===== config.mk =====
export PLATFORM = asap7
export DESIGN_NAME = fib_lookup_scheduler
export DESIGN_NICKNAME = d
export VERILOG_FILES = /design/src/rtl/fib_lookup_scheduler.sv
export SDC_FILE = /design/constraint.sdc
export NUM_CORES = 1
export LEC_CHECK = 0
export ABC_AREA = 1
export BUFFER_PORTS_ARGS = -buffer_cell BUFx4_ASAP7_75t_R
export CAP_MARGIN = 0
export CELL_PAD_IN_SITES_DETAIL_PLACEMENT = 1
export CELL_PAD_IN_SITES_GLOBAL_PLACEMENT = 1
export CORE_AREA = 1 1 44.5 44.7
export CORNER = TC
export CTS_CLUSTER_DIAMETER = 5
export DETAILED_ROUTE_END_ITERATION = 8
export DIE_AREA = 0 0 45.5 45.7
export PLACE_DENSITY_LB_ADDON = 0.1
export SLEW_MARGIN = 40
export SYNTH_ARGS = -nofsm -noshare
export SYNTH_HDL_FRONTEND = slang
export SYNTH_SLANG_ARGS = --single-unit

===== constraint.sdc =====
# times in ps, capacitances in fF
create_clock -name clk_in -period 960 [get_ports clk_in]
set_clock_uncertainty 15 [all_clocks]
set_input_delay 96 -clock clk_in [delete_from_list [all_inputs] [get_ports clk_in]]
set_output_delay 96 -clock clk_in [all_outputs]
set_load 0.5 [all_outputs]

===== src/rtl/fib_lookup_scheduler.sv =====
// fib_lookup_scheduler: round-robin front end sharing the FIB level pipeline among requesters
module fib_lookup_scheduler #(
  parameter int NUM_REQ = 4,
  parameter int WORD_SIZE = 16,
  parameter int MAX_NAME_LENGTH = 16,
  parameter int POINTER_SIZE = 16,
  parameter int PIPE_LATENCY = 100,
  parameter int ID_W = $clog2(NUM_REQ)
) (
  input  logic                                         clk_in,
  input  logic                                         rst_n_in,
  input  logic                                         enable_in,
  input  logic                                         drain_in,
  input  logic [NUM_REQ-1:0]                           req_valid_in,
  input  logic [NUM_REQ*MAX_NAME_LENGTH*WORD_SIZE-1:0] req_name_in,
  output logic [NUM_REQ-1:0]                           req_ready_out,
  output logic                                         pipe_valid_out,
  output logic [MAX_NAME_LENGTH*WORD_SIZE-1:0]         pipe_name_out,
  input  logic                                         pipe_result_valid_in,
  input  logic                                         pipe_match_in,
  input  logic                                         pipe_no_child_in,
  input  logic [POINTER_SIZE-1:0]                      pipe_pointer_in,
  output logic [NUM_REQ-1:0]                           rsp_valid_out,
  output logic                                         rsp_match_out,
  output logic                                         rsp_no_child_out,
  output logic [POINTER_SIZE-1:0]                      rsp_pointer_out,
  output logic [$clog2(PIPE_LATENCY+1)-1:0]            inflight_out,
  output logic                                         busy_out,
  output logic                                         err_out
);
  localparam int NW = MAX_NAME_LENGTH * WORD_SIZE;
  localparam int CW = $clog2(PIPE_LATENCY + 1);
  typedef enum logic [1:0] {IDLE, RUN, DRAIN} state_t;
  state_t state;
  logic [ID_W-1:0] last, grantId, launchId, idx;
  logic found, transfer, tailValid, tailHit;
  logic [PIPE_LATENCY-1:0] tagValid;
  logic [ID_W-1:0] tagId [PIPE_LATENCY];
  assign transfer = (state == RUN) && enable_in && !drain_in && found;
  assign req_ready_out = transfer ? NUM_REQ'(1) << grantId : '0;
  assign tailValid = tagValid[PIPE_LATENCY-1];
  assign tailHit = tailValid && pipe_result_valid_in;
  assign busy_out = (state != IDLE) || (inflight_out != '0);
  // first valid requester searching from the one after the last grant, wrapping
  always_comb begin
    grantId = last;
    found = 1'b0;
    idx = '0;
    for (int k = 1; k <= NUM_REQ; k++) begin
      idx = ID_W'((int'(last) + k) % NUM_REQ);
      if (!found && req_valid_in[idx]) begin
        found = 1'b1;
        grantId = idx;
      end
    end
  end
  // enable/drain sequencing and round-robin pointer; drain waits for launches still in the launch register
  always_ff @(posedge clk_in or negedge rst_n_in) begin
    if (!rst_n_in) begin
      state <= IDLE;
      last <= ID_W'(NUM_REQ - 1);
    end else begin
      if (transfer) last <= grantId;
      state <= (state == IDLE)  ? (drain_in ? DRAIN : enable_in ? RUN : IDLE) :
               (state == RUN)   ? ((drain_in || !enable_in) ? DRAIN : RUN) :
               (state == DRAIN) ? ((!drain_in && inflight_out == '0 && !pipe_valid_out) ? IDLE : DRAIN) :
               IDLE;
    end
  end
  // launch register feeding stage 0; the name holds between launches
  always_ff @(posedge clk_in or negedge rst_n_in) begin
    if (!rst_n_in) begin
      pipe_valid_out <= 1'b0;
      pipe_name_out <= '0;
      launchId <= '0;
    end else begin
      pipe_valid_out <= transfer;
      if (transfer) begin
        pipe_name_out <= req_name_in[grantId*NW +: NW];
        launchId <= grantId;
      end
    end
  end
  // requester tags travel alongside the level pipeline and line up with its result at the tail
  always_ff @(posedge clk_in or negedge rst_n_in) begin
    if (!rst_n_in) begin
      tagValid <= '0;
      for (int i = 0; i < PIPE_LATENCY; i++) tagId[i] <= '0;
      inflight_out <= '0;
    end else begin
      tagValid[0] <= pipe_valid_out;
      tagId[0] <= launchId;
      for (int i = 1; i < PIPE_LATENCY; i++) begin
        tagValid[i] <= tagValid[i-1];
        tagId[i] <= tagId[i-1];
      end
      inflight_out <= inflight_out + CW'(pipe_valid_out) - CW'(tailValid);
    end
  end
  // route retiring results to their requester; a tag/result disagreement is latched until reset
  always_ff @(posedge clk_in or negedge rst_n_in) begin
    if (!rst_n_in) begin
      rsp_valid_out <= '0;
      rsp_match_out <= 1'b0;
      rsp_no_child_out <= 1'b0;
      rsp_pointer_out <= '0;
      err_out <= 1'b0;
    end else begin
      rsp_valid_out <= tailHit ? NUM_REQ'(1) << tagId[PIPE_LATENCY-1] : '0;
      if (tailHit) begin
        rsp_match_out <= pipe_match_in;
        rsp_no_child_out <= pipe_no_child_in;
        rsp_pointer_out <= pipe_pointer_in;
      end
      if (tailValid != pipe_result_valid_in) err_out <= 1'b1;
    end
  end
endmodule


==> impl_metrics.csv, run 1 <==
group,metric,value,unit
finish,n_fill_cell,11593,
clock_network,clockBufferDepth,3,
timing,setup_viol,0,
global_route,grt_remaining_overflow,0,
timing,max_freq,1360,MHz
yosys,synth_most_common_cell,"OAI21x1",
power_and_ir_drop,powerDensity,6670,nW/um2
clock_network,cts_tree,"done",
placed_design,port_buffers,1342,
setup_path,end_kind,"output pin",
yosys,syn_avg_cell_area,0.137,um2
routing,drtIter0Drc,433,
routing,wire_per_inst,3.35,um
placed_design,place_hpwl,16.4,mm
timing,finalCritPeriodShare,0.765,
setup_path,worstPathArrival,623,ps
routing,totalWireLength,21.7,mm
floorplan,die_h,45.7,um
setup_path,worst-path-max-fanout,42,
clock_network,clk_pin_slew,13,ps
status,outcome,"finished, final reports clean",
routing,drc,0,
clock_network,htreeDepth,4,
floorplan,coreArea,1890,um2
finish,diodes,0,
setup_path,critPathRequiredTime,849,ps
global_route,grt_pass1_wl,30.5,mm
global_route,grt_max_degree,107,
setup_path,start_kind,"flop",
power_and_ir_drop,irDropWorstVdd,4.82,mV
global_route,grt_usage,0.124,
floorplan,initial_core_util,0.289,
clock_network,cts_buffers,131,
flow_run,maxCapViolCount,0,
yosys,synthDistinctLibCells,32,
clock_network,clk_latency,114,ps
placed_design,place_congestion,0.592,
yosys,syn_area,546,um2
yosys,yosys.area.top_type,"DFFASRHQNx1",
floorplan,fp.dieW,45.5,um
timing,tightest_slew,208,ps
timing,min_period,734,ps
yosys,yosys-top-cells-count,"OAI21x1, INVx1, DFFASRHQNx1, AOI21x1, OA21x2",
yosys,yosys-top-cells-area,"DFFASRHQNx1, OAI21x1, AOI21x1",
finish,nets,7030,
finish,multi_input_area,259,um2
yosys,synth_top_area_share,0.412,
global_route,grt_pass1_vias,43887,
floorplan,floorplan.rows,161,
setup_path,critPathKind,"reg2out",
timing,drv_slew,0,
finish,area_growth,47.7,%
routing,ant_nets,0,
yosys,async_flop_share,1.00,
finish,drive_gt1_frac,0.395,
yosys,synthCells,3979,
yosys,synth-seq-cells,593,
routing,vias,45144,
timing,rsz0062_at_grt,"no",
yosys,synth_flop_cell,"DFFASRHQNx1",
power_and_ir_drop,power.leakage,0.702,uW
clock_network,cts_root_buf,"BUFx16f",
hold_path,hold_class,"in2reg",
finish,postLayoutCoreUtil,0.427,
timing,fin_setup_tns,0,ps
floorplan,dieArea,2080,um2
yosys,ys_seq_area_frac,0.412,
timing,hold_viol_final,0,
floorplan,ios,1343,
timing,relSlewSlack,0.349,
clock_network,cts_sinks,593,
routing,drtPass1Iterations,5,
finish,layout.area.seq,225,um2
yosys,yosys_warnings,1,
routing,routed_via_density,6.96,
[path summary, 6_finish.rpt]
kind,end,slack [ps],cells past startpoint,start
max in group asynchronous,pipe_name_out[188],711,6,rst_n_in
max,req_ready_out[0],226,11,last[0]
max reg2reg,pipe_name_out[220],301,11,last[0]
min reg2reg,tagId[158],19,1,tagId[160]
min in group asynchronous,rsp_pointer_out[2],34,4,rst_n_in
min,pipe_name_out[63],14,4,req_name_in[831]
[placed cells by master, fill, tap and decap left out, types with 5 or more instances in the layout]
cell	netlist	routed
BUFx24	0	179
BUFx16f	0	13
BUFx2	172	188
BUFx6f	33	29
BUFx8	0	16
CKINVDCx5p33	0	5
AND2x2	10	10
BUFx10	0	22
OR3x1	5	5
AND3x1	27	27
AO21x1	24	24
AOI21x1	519	519
BUFx3	92	21
OA21x2	513	513
NOR2x1	269	269
TIEHIx1	1	593
CKINVDCx10	0	6
XOR2x2	9	9
INVx8	0	12
NAND2x1	266	266
INVx1	604	604
BUFx4	2	1341
CKINVDCx6p67	0	5
DFFASRHQNx1	593	593
OAI21x1	773	773
[critical path: stages, from the launching register on]
cell,delay (ps)
DFFASRHQNx1,108
NOR2x1,47
NOR2x1,27
NAND2x2,19
OR3x1,31
AND2x2,35
BUFx6f,26
BUFx24,30
BUFx10,35
BUFx24,47
AND3x1,34
BUFx4,26
[registers in the layout, indices dropped and copies added, names as in the netlist]
signal / flops
pipe_name_out: 256
tagId: 200
tagValid: 100
rsp_pointer_out: 16
inflight_out: 7
rsp_valid_out: 4
last: 2
launchId: 2
state: 2
err_out: 1
pipe_valid_out: 1
rsp_match_out: 1
rsp_no_child_out: 1
[stage by stage]
stage                     std cells  setup WS [ps]  cell area, um2  hold WS [ps]  total power, uW
after detailed placement       6045            303             701          32.1             3150
after global routing           6483            198             806         0.394             5580
final                          6483            226             806          14.1             5370
after global placement         6025            283             694          31.7             3100
after floorplan                4571            521             572          31.6             2610
after CTS                      6443            175             790       0.00500             5310
[area by class of cell]
| cell class | instances | share of cell area |
|---|---|---|
| timing repair buffer | 1622 | 0.224 |
| clock buffer | 188 | 0.0821 |
| inverter | 608 | 0.0335 |
| clock inverter | 47 | 0.0133 |
| multi-input combinational | 2429 | 0.322 |
| tap | 403 | 0.0146 |
| tie | 593 | 0.0322 |
| sequential | 593 | 0.279 |
[power breakdown]
part	internal [uW]	switching, uW	total [uW]
clock	1570	517	2090
sequential	702	45.7	748
combinational	1100	1430	2530
total	3380	1990	5370
[cell families after synthesis]
kind of cell | synth area share
fa+ha+maj | 0.000374
xor+xnor | 0.00355
other cells | 0.0000802
flops | 0.412
compound gates | 0.377
simple gates | 0.0938
buf+inv | 0.113
[metal layers]
metal / part of all wire / GRT usage / wire length [um] / vias to the layer above
M7: 0 / 0 / 0 / -
M6: 0 / 0 / 0 / 0
M5: 0.13 / 0.0952 / 2770 / 0
M4: 0.14 / 0.0847 / 3050 / 1073
M3: 0.40 / 0.203 / 8640 / 2616
M2: 0.33 / 0.242 / 7240 / 25099
M1: - / - / - / 16356
[what timing repair did]
action                                 in CTS  in global routing
setup buffers                               0                  0
endpoints found under the hold margin     185                  0
hold buffers                              163                  0
Note: power is estimated with default switching activity, not from simulation.
==> run 2: changes to the inputs <==
Settings changed: CORE_AREA 1 1 44.5 44.7 to 1 1 44.7 44.9, DIE_AREA 0 0 45.5 45.7 to 0 0 45.7 45.9.
Clock period 960 ps to 703 ps, I/O delays scaled along.
==> run 2 against run 1 <==
Against the previous run: critical path depth is 2 lower; hold slack worse by 5.6 ps; global-route usage is 0.51 points higher; first-iteration DRC count is 57% higher; design area is 9.0% higher; via count is 14% higher; non-clock buffer count is 1115 higher; die area is 0.88% higher; final cell count is 17% higher; critical path type unchanged; critical endpoint is now req_ready_out[2].
==> impl_metrics.csv, run 2 (synthesized netlist as in run 1, its figures left out) <==
group,metric,value,unit
setup_path,start_kind,"flop",
placed_design,place_hpwl,16.9,mm
routing,routed_via_density,6.75,
global_route,grt_usage,0.129,
routing,totalWireLength,22.8,mm
clock_network,cts_setup_buffers,0,
routing,drtPass1Iterations,5,
routing,drc,0,
finish,final_cell_mix,"BUFx4, BUFx2, OAI21x1",
setup_path,slowest_delay,106,ps
finish,nets,8152,
setup_path,critPathRequiredTime,618,ps
clock_network,clockBufferDepth,3,
power_and_ir_drop,powerDensity,8820,nW/um2
setup_path,cp_slowest_cell,"DFFASRHQNx1",
clock_network,cts_tree,"done",
timing,relSlewSlack,0.274,
finish,reg_top3,"pipe_name_out x256, tagId x200, tagValid x100",
floorplan,floorplan.rows,162,
finish,final_common_cell,"BUFx4",
power_and_ir_drop,power.leakage,0.782,uW
global_route,grt_pass1_wl,32.4,mm
setup_path,critPathKind,"reg2out",
setup_path,end_kind,"output pin",
clock_network,cts_sinks,593,
clock_network,cts_buffers,137,
flow_run,maxCapViolCount,0,
timing,max_freq,1500,MHz
setup_path,worst-path-max-fanout,37,
setup_path,path_cells,"NOR2x1, NOR2x1, NAND2x2, OR3x1, AND2x4, BUFx10, BUFx24, AND3x1, BUFx4",
floorplan,dieArea,2100,um2
timing,finalCritPeriodShare,0.949,
floorplan,die_h,45.9,um
floorplan,coreArea,1910,um2
status,outcome,"finished, final reports clean",
global_route,grt_max_degree,110,
timing,setup_viol,0,
placed_design,place_congestion,0.592,
timing,fin_setup_tns,0,ps
finish,area_growth,61.1,%
routing,ant_nets,0,
finish,diodes,0,
setup_path,worstPathArrival,582,ps
floorplan,initial_core_util,0.286,
routing,drtIter0Drc,681,
power_and_ir_drop,irDropWorstVdd,4.23,mV
timing,tightest_slew,232,ps
clock_network,clk_latency,108,ps
finish,postLayoutCoreUtil,0.460,
placed_design,port_buffers,1342,
timing,min_period,667,ps
setup_path,cpMostUsedCell,"NOR2x1",
floorplan,ios,1343,
clock_network,htreeDepth,4,
timing,rsz0062_at_grt,"no",
clock_network,cts_root_buf,"BUFx16f",
finish,regMostFlops,"pipe_name_out",
routing,vias,51366,
global_route,grt_pass1_vias,49675,
timing,hold_viol_final,0,
finish,drive_gt1_frac,0.490,
hold_path,hold_class,"in2reg",
routing,wire_per_inst,2.99,um
timing,drv_slew,0,
finish,largest_reg_flops,256,
global_route,grt_remaining_overflow,0,
floorplan,fp.dieW,45.7,um
clock_network,clk_pin_slew,11,ps
[run 2: cell types whose count changed in the layout (fill, tap and decap cells not counted), moves of 2 or more]
| cell | delta |
|---|---|
| BUFx10 | +11 |
| BUFx16f | +2 |
| BUFx2 | +1098 |
| BUFx24 | -27 |
| BUFx3 | +29 |
| BUFx6f | +5 |
| CKINVDCx10 | -6 |
| CKINVDCx5p33 | -2 |
| INVx3 | +5 |
| INVx4 | +7 |
| INVx5 | +6 |
| INVx6 | +6 |
| INVx8 | -3 |
[run 2: final timing paths]
| path | startpoint | end | slack, ps | cells after the start |
|---|---|---|---|---|
| worst min-delay path | req_name_in[842] | pipe_name_out[74] | 9 | 5 |
| max in group asynchronous | rst_n_in | pipe_name_out[233] | 517 | 7 |
| min in group asynchronous | rst_n_in | pipe_name_out[80] | 25 | 5 |
| worst max-delay path | last[0] | req_ready_out[2] | 36 | 9 |
| worst min register to register | tagValid[22] | tagValid[23] | 24 | 1 |
| worst max register to register | last[0] | pipe_name_out[52] | 82 | 16 |
[run 2: cell type report]
class                      instances  area (um2)
timing repair inverter             1       0.117
inverter                         608        27.0
sequential                       593         225
clock buffer                     193        68.7
fill                           12712        1030
timing repair buffer            2737         253
clock inverter                    55        8.40
multi-input combinational       2429         259
tie                              593        25.9
tap                              406        11.8
[run 2: power breakdown]
group | switching, uW | internal, uW | total (uW) | leakage [uW]
clock | 703 | 2230 | 2930 | 0.118
combinational | 2090 | 1710 | 3800 | 0.576
sequential | 63.0 | 959 | 1020 | 0.0870
[run 2: per-layer routing]
metal | global-route usage | routed length, um | vias up
M1 | - | - | 18607
M2 | 0.262 | 7850 | 28611
M3 | 0.231 | 9780 | 2984
M4 | 0.0741 | 2860 | 1146
M5 | 0.0743 | 2260 | 12
M6 | 0.00164 | 40 | 6
M7 | 0 | 0 | -
[run 2: through the flow]
| stage | cells | setup WS, ps | area (um2) | power, uW | hold slack, ps |
|---|---|---|---|---|---|
| final | 7615 | 36.0 | 879 | 7750 | 8.55 |
| after CTS | 7594 | 13.1 | 871 | 7730 | -19.7 |
| after detailed placement | 6077 | 81.1 | 701 | 4290 | 32.2 |
| after global placement | 6065 | 93.3 | 697 | 4260 | 31.8 |
| after global routing | 7615 | 1.67 | 879 | 8030 | 0.210 |
| after floorplan | 4571 | 295 | 572 | 3560 | 28.6 |
[run 2: repair_timing]
action	CTS	global route
hold endpoints to repair	353	1
hold buffers	1268	1
endpoints found under the setup margin	4	0
[run 2: critical path: cells and delay by family (launching register included)]
| kind | cells | cell delay (ps) |
|---|---|---|
| AND/OR/NAND/NOR | 6 | 199 |
| buffers and inverters | 3 | 123 |
| flip-flops | 1 | 106 |
==> run 3: changes to the inputs <==
Settings changed: CORE_AREA 1 1 44.7 44.9 to 1.2 1.2 45.3 45.5, DIE_AREA 0 0 45.7 45.9 to 0 0 46.5 46.7.
==> run 3 against run 2 <==
Against the previous run: sequential power about the same; hold slack improved by 1.1 ps; register-to-register slack improved by 36 ps; first-iteration DRC count decreased by 16%; maximum frequency increased by 2.6%; global-route usage decreased by 0.44 points; non-clock buffer count increased by 86; combinational power about the same.
==> impl_metrics.csv, run 3 (synthesized netlist as in run 1, its figures left out) <==
group,metric,value,unit
timing,fin_setup_tns,0,ps
clock_network,cts_tree,"done",
setup_path,path_buf_inv,5,
floorplan,ios,1343,
finish,final_cell_mix,"BUFx2, BUFx4, OAI21x1",
finish,finalNonFillerCells,7699,
global_route,grt_pass1_wl,32.4,mm
routing,m2_length,7.85,mm
routing,drtIter0Drc,570,
routing,drtPass1Iterations,4,
clock_network,clk_pin_slew,12,ps
finish,n_fill_cell,12900,
routing,wl_m4,3.00,mm
setup_path,worst-path-max-fanout,31,
placed_design,dp_cells,6070,
finish,final_common_cell,"BUFx2",
floorplan,coreArea,1940,um2
power_and_ir_drop,p_seq_frac,0.130,
timing,setup_viol,0,
status,outcome,"finished, final reports clean",
clock_network,clk_latency,112,ps
finish,largest_reg_flops,256,
finish,regMostFlops,"pipe_name_out",
routing,totalWireLength,23.0,mm
clock_network,cts_sinks,593,
floorplan,initial_core_util,0.282,
flow_run,maxCapViolCount,0,
finish,diodes,0,
routing,vias,51478,
routing,routed_via_density,6.69,
power_and_ir_drop,switchingPower,2920,uW
setup_path,cp_top_family,"buffers and inverters",
finish,postLayoutCoreUtil,0.460,
global_route,grt_pass1_vias,49611,
floorplan,die_h,46.7,um
timing,drv_slew,0,
clock_network,cts_buffers,138,
timing,tightest_slew,209,ps
timing,finalCritPeriodShare,0.924,
setup_path,worstPathArrival,565,ps
placed_design,port_buffers,1342,
routing,ant_nets,0,
timing,max_freq,1540,MHz
power_and_ir_drop,power.leakage,0.789,uW
finish,nets,8238,
setup_path,end_kind,"output pin",
routing,wl_m3,9.58,mm
setup_path,start_kind,"flop",
power_and_ir_drop,irDropWorstVdd,4.14,mV
routing,wire_per_inst,2.98,um
placed_design,place_congestion,0.611,
placed_design,place_hpwl,16.9,mm
power_and_ir_drop,powerDensity,8820,nW/um2
clock_network,clockBufferDepth,3,
routing,drc,0,
finish,reg_top3,"pipe_name_out x256, tagId x200, tagValid x100",
global_route,grt_remaining_overflow,0,
timing,hold_viol_final,0,
setup_path,critPathRequiredTime,618,ps
power_and_ir_drop,combPwrFrac,0.486,
setup_path,cp_slowest_cell,"DFFASRHQNx1",
clock_network,htreeDepth,4,
timing,relSlewSlack,0.346,
setup_path,critPathKind,"reg2out",
floorplan,fp.dieW,46.5,um
floorplan,dieArea,2170,um2
floorplan,floorplan.rows,163,
power_and_ir_drop,p_int,4930,uW
finish,area_growth,63.1,%
global_route,grt_max_degree,108,
power_and_ir_drop,swShare,0.372,
setup_path,path_cells,"BUFx6f, AND2x2, NOR2x1, NAND2x2, OR3x1, AND2x2, BUFx10, BUFx6f, BUFx24, AND3x1, BUFx4",
setup_path,slowest_delay,63,ps
global_route,grt_usage,0.124,
finish,drive_gt1_frac,0.495,
timing,min_period,650,ps
clock_network,cts_root_buf,"BUFx16f",
timing,rsz0062_at_grt,"no",
hold_path,hold_class,"in2reg",
power_and_ir_drop,pwr-share-clk,0.384,
[run 3: per-stage QoR]
| stage | setup WS [ps] | area [um2] | power (uW) | hold WS, ps |
|---|---|---|---|---|
| floorplan | 295 | 572 | 3560 | 28.6 |
| global placement | 120 | 698 | 4260 | 31.9 |
| detailed placement | 119 | 699 | 4270 | 32.1 |
| CTS | 21.7 | 875 | 7780 | -12.4 |
| global route | 23.9 | 890 | 8130 | 0.0686 |
| finish | 53.2 | 890 | 7850 | 9.63 |
[run 3: power by group through the flow]
stage          Combinational, uW  Sequential [uW]  Clock (uW)
2_1_floorplan               2540             1020           0
3_3_place_gp                3220             1030           0
5_1_grt                     4000             1030        3100
6_report                    3810             1020        3010
3_5_place_dp                3230             1030           0
4_1_cts                     3720             1020        3040
[run 3: final timing paths]
kind	endpoint	start	cells past startpoint	slack (ps)
setup / recovery	req_ready_out[0]	last[0]	11	53
hold / removal	pipe_name_out[15]	req_name_in[271]	6	10
setup reg to reg	pipe_name_out[116]	last[0]	16	118
hold reg to reg	tagId[189]	tagId[191]	1	20
max in group asynchronous	pipe_name_out[243]	rst_n_in	7	498
min in group asynchronous	pipe_name_out[80]	rst_n_in	5	20
[run 3: layer usage]
metal | GRT usage | part of all wire | up-vias
M6 | 0 | 0.00017 | 12
M2 | 0.250 | 0.34 | 28695
M5 | 0.0812 | 0.11 | 20
M7 | 0 | 0.00030 | -
M1 | - | - | 18775
M4 | 0.0758 | 0.13 | 1036
M3 | 0.216 | 0.42 | 2940
[run 3: tightest hold or removal path, cell delays in order]
cell	delay (ps)
BUFx4	22
OAI21x1	7
NAND2x1	8
AOI21x1	14
AOI21x1	10
BUFx2	18
[run 3: what timing repair did]
item                                    CTS  global route
setup buffers                             3             0
endpoints found under the hold margin   350            59
setup endpoints to repair                 2             0
hold buffers                           1264            94
[run 3: layout make-up]
cell class                      instances  area [um2]  area share
Clock buffer                          190        68.2      0.0767
Clock inverter                         55        14.9      0.0168
Inverter                              608        27.0      0.0303
Multi-Input combinational cell       2429         259       0.291
Sequential cell                       593         225       0.253
Tap cell                              408        11.9      0.0134
Tie cell                              593        25.9      0.0291
Timing Repair Buffer                 2823         258       0.290
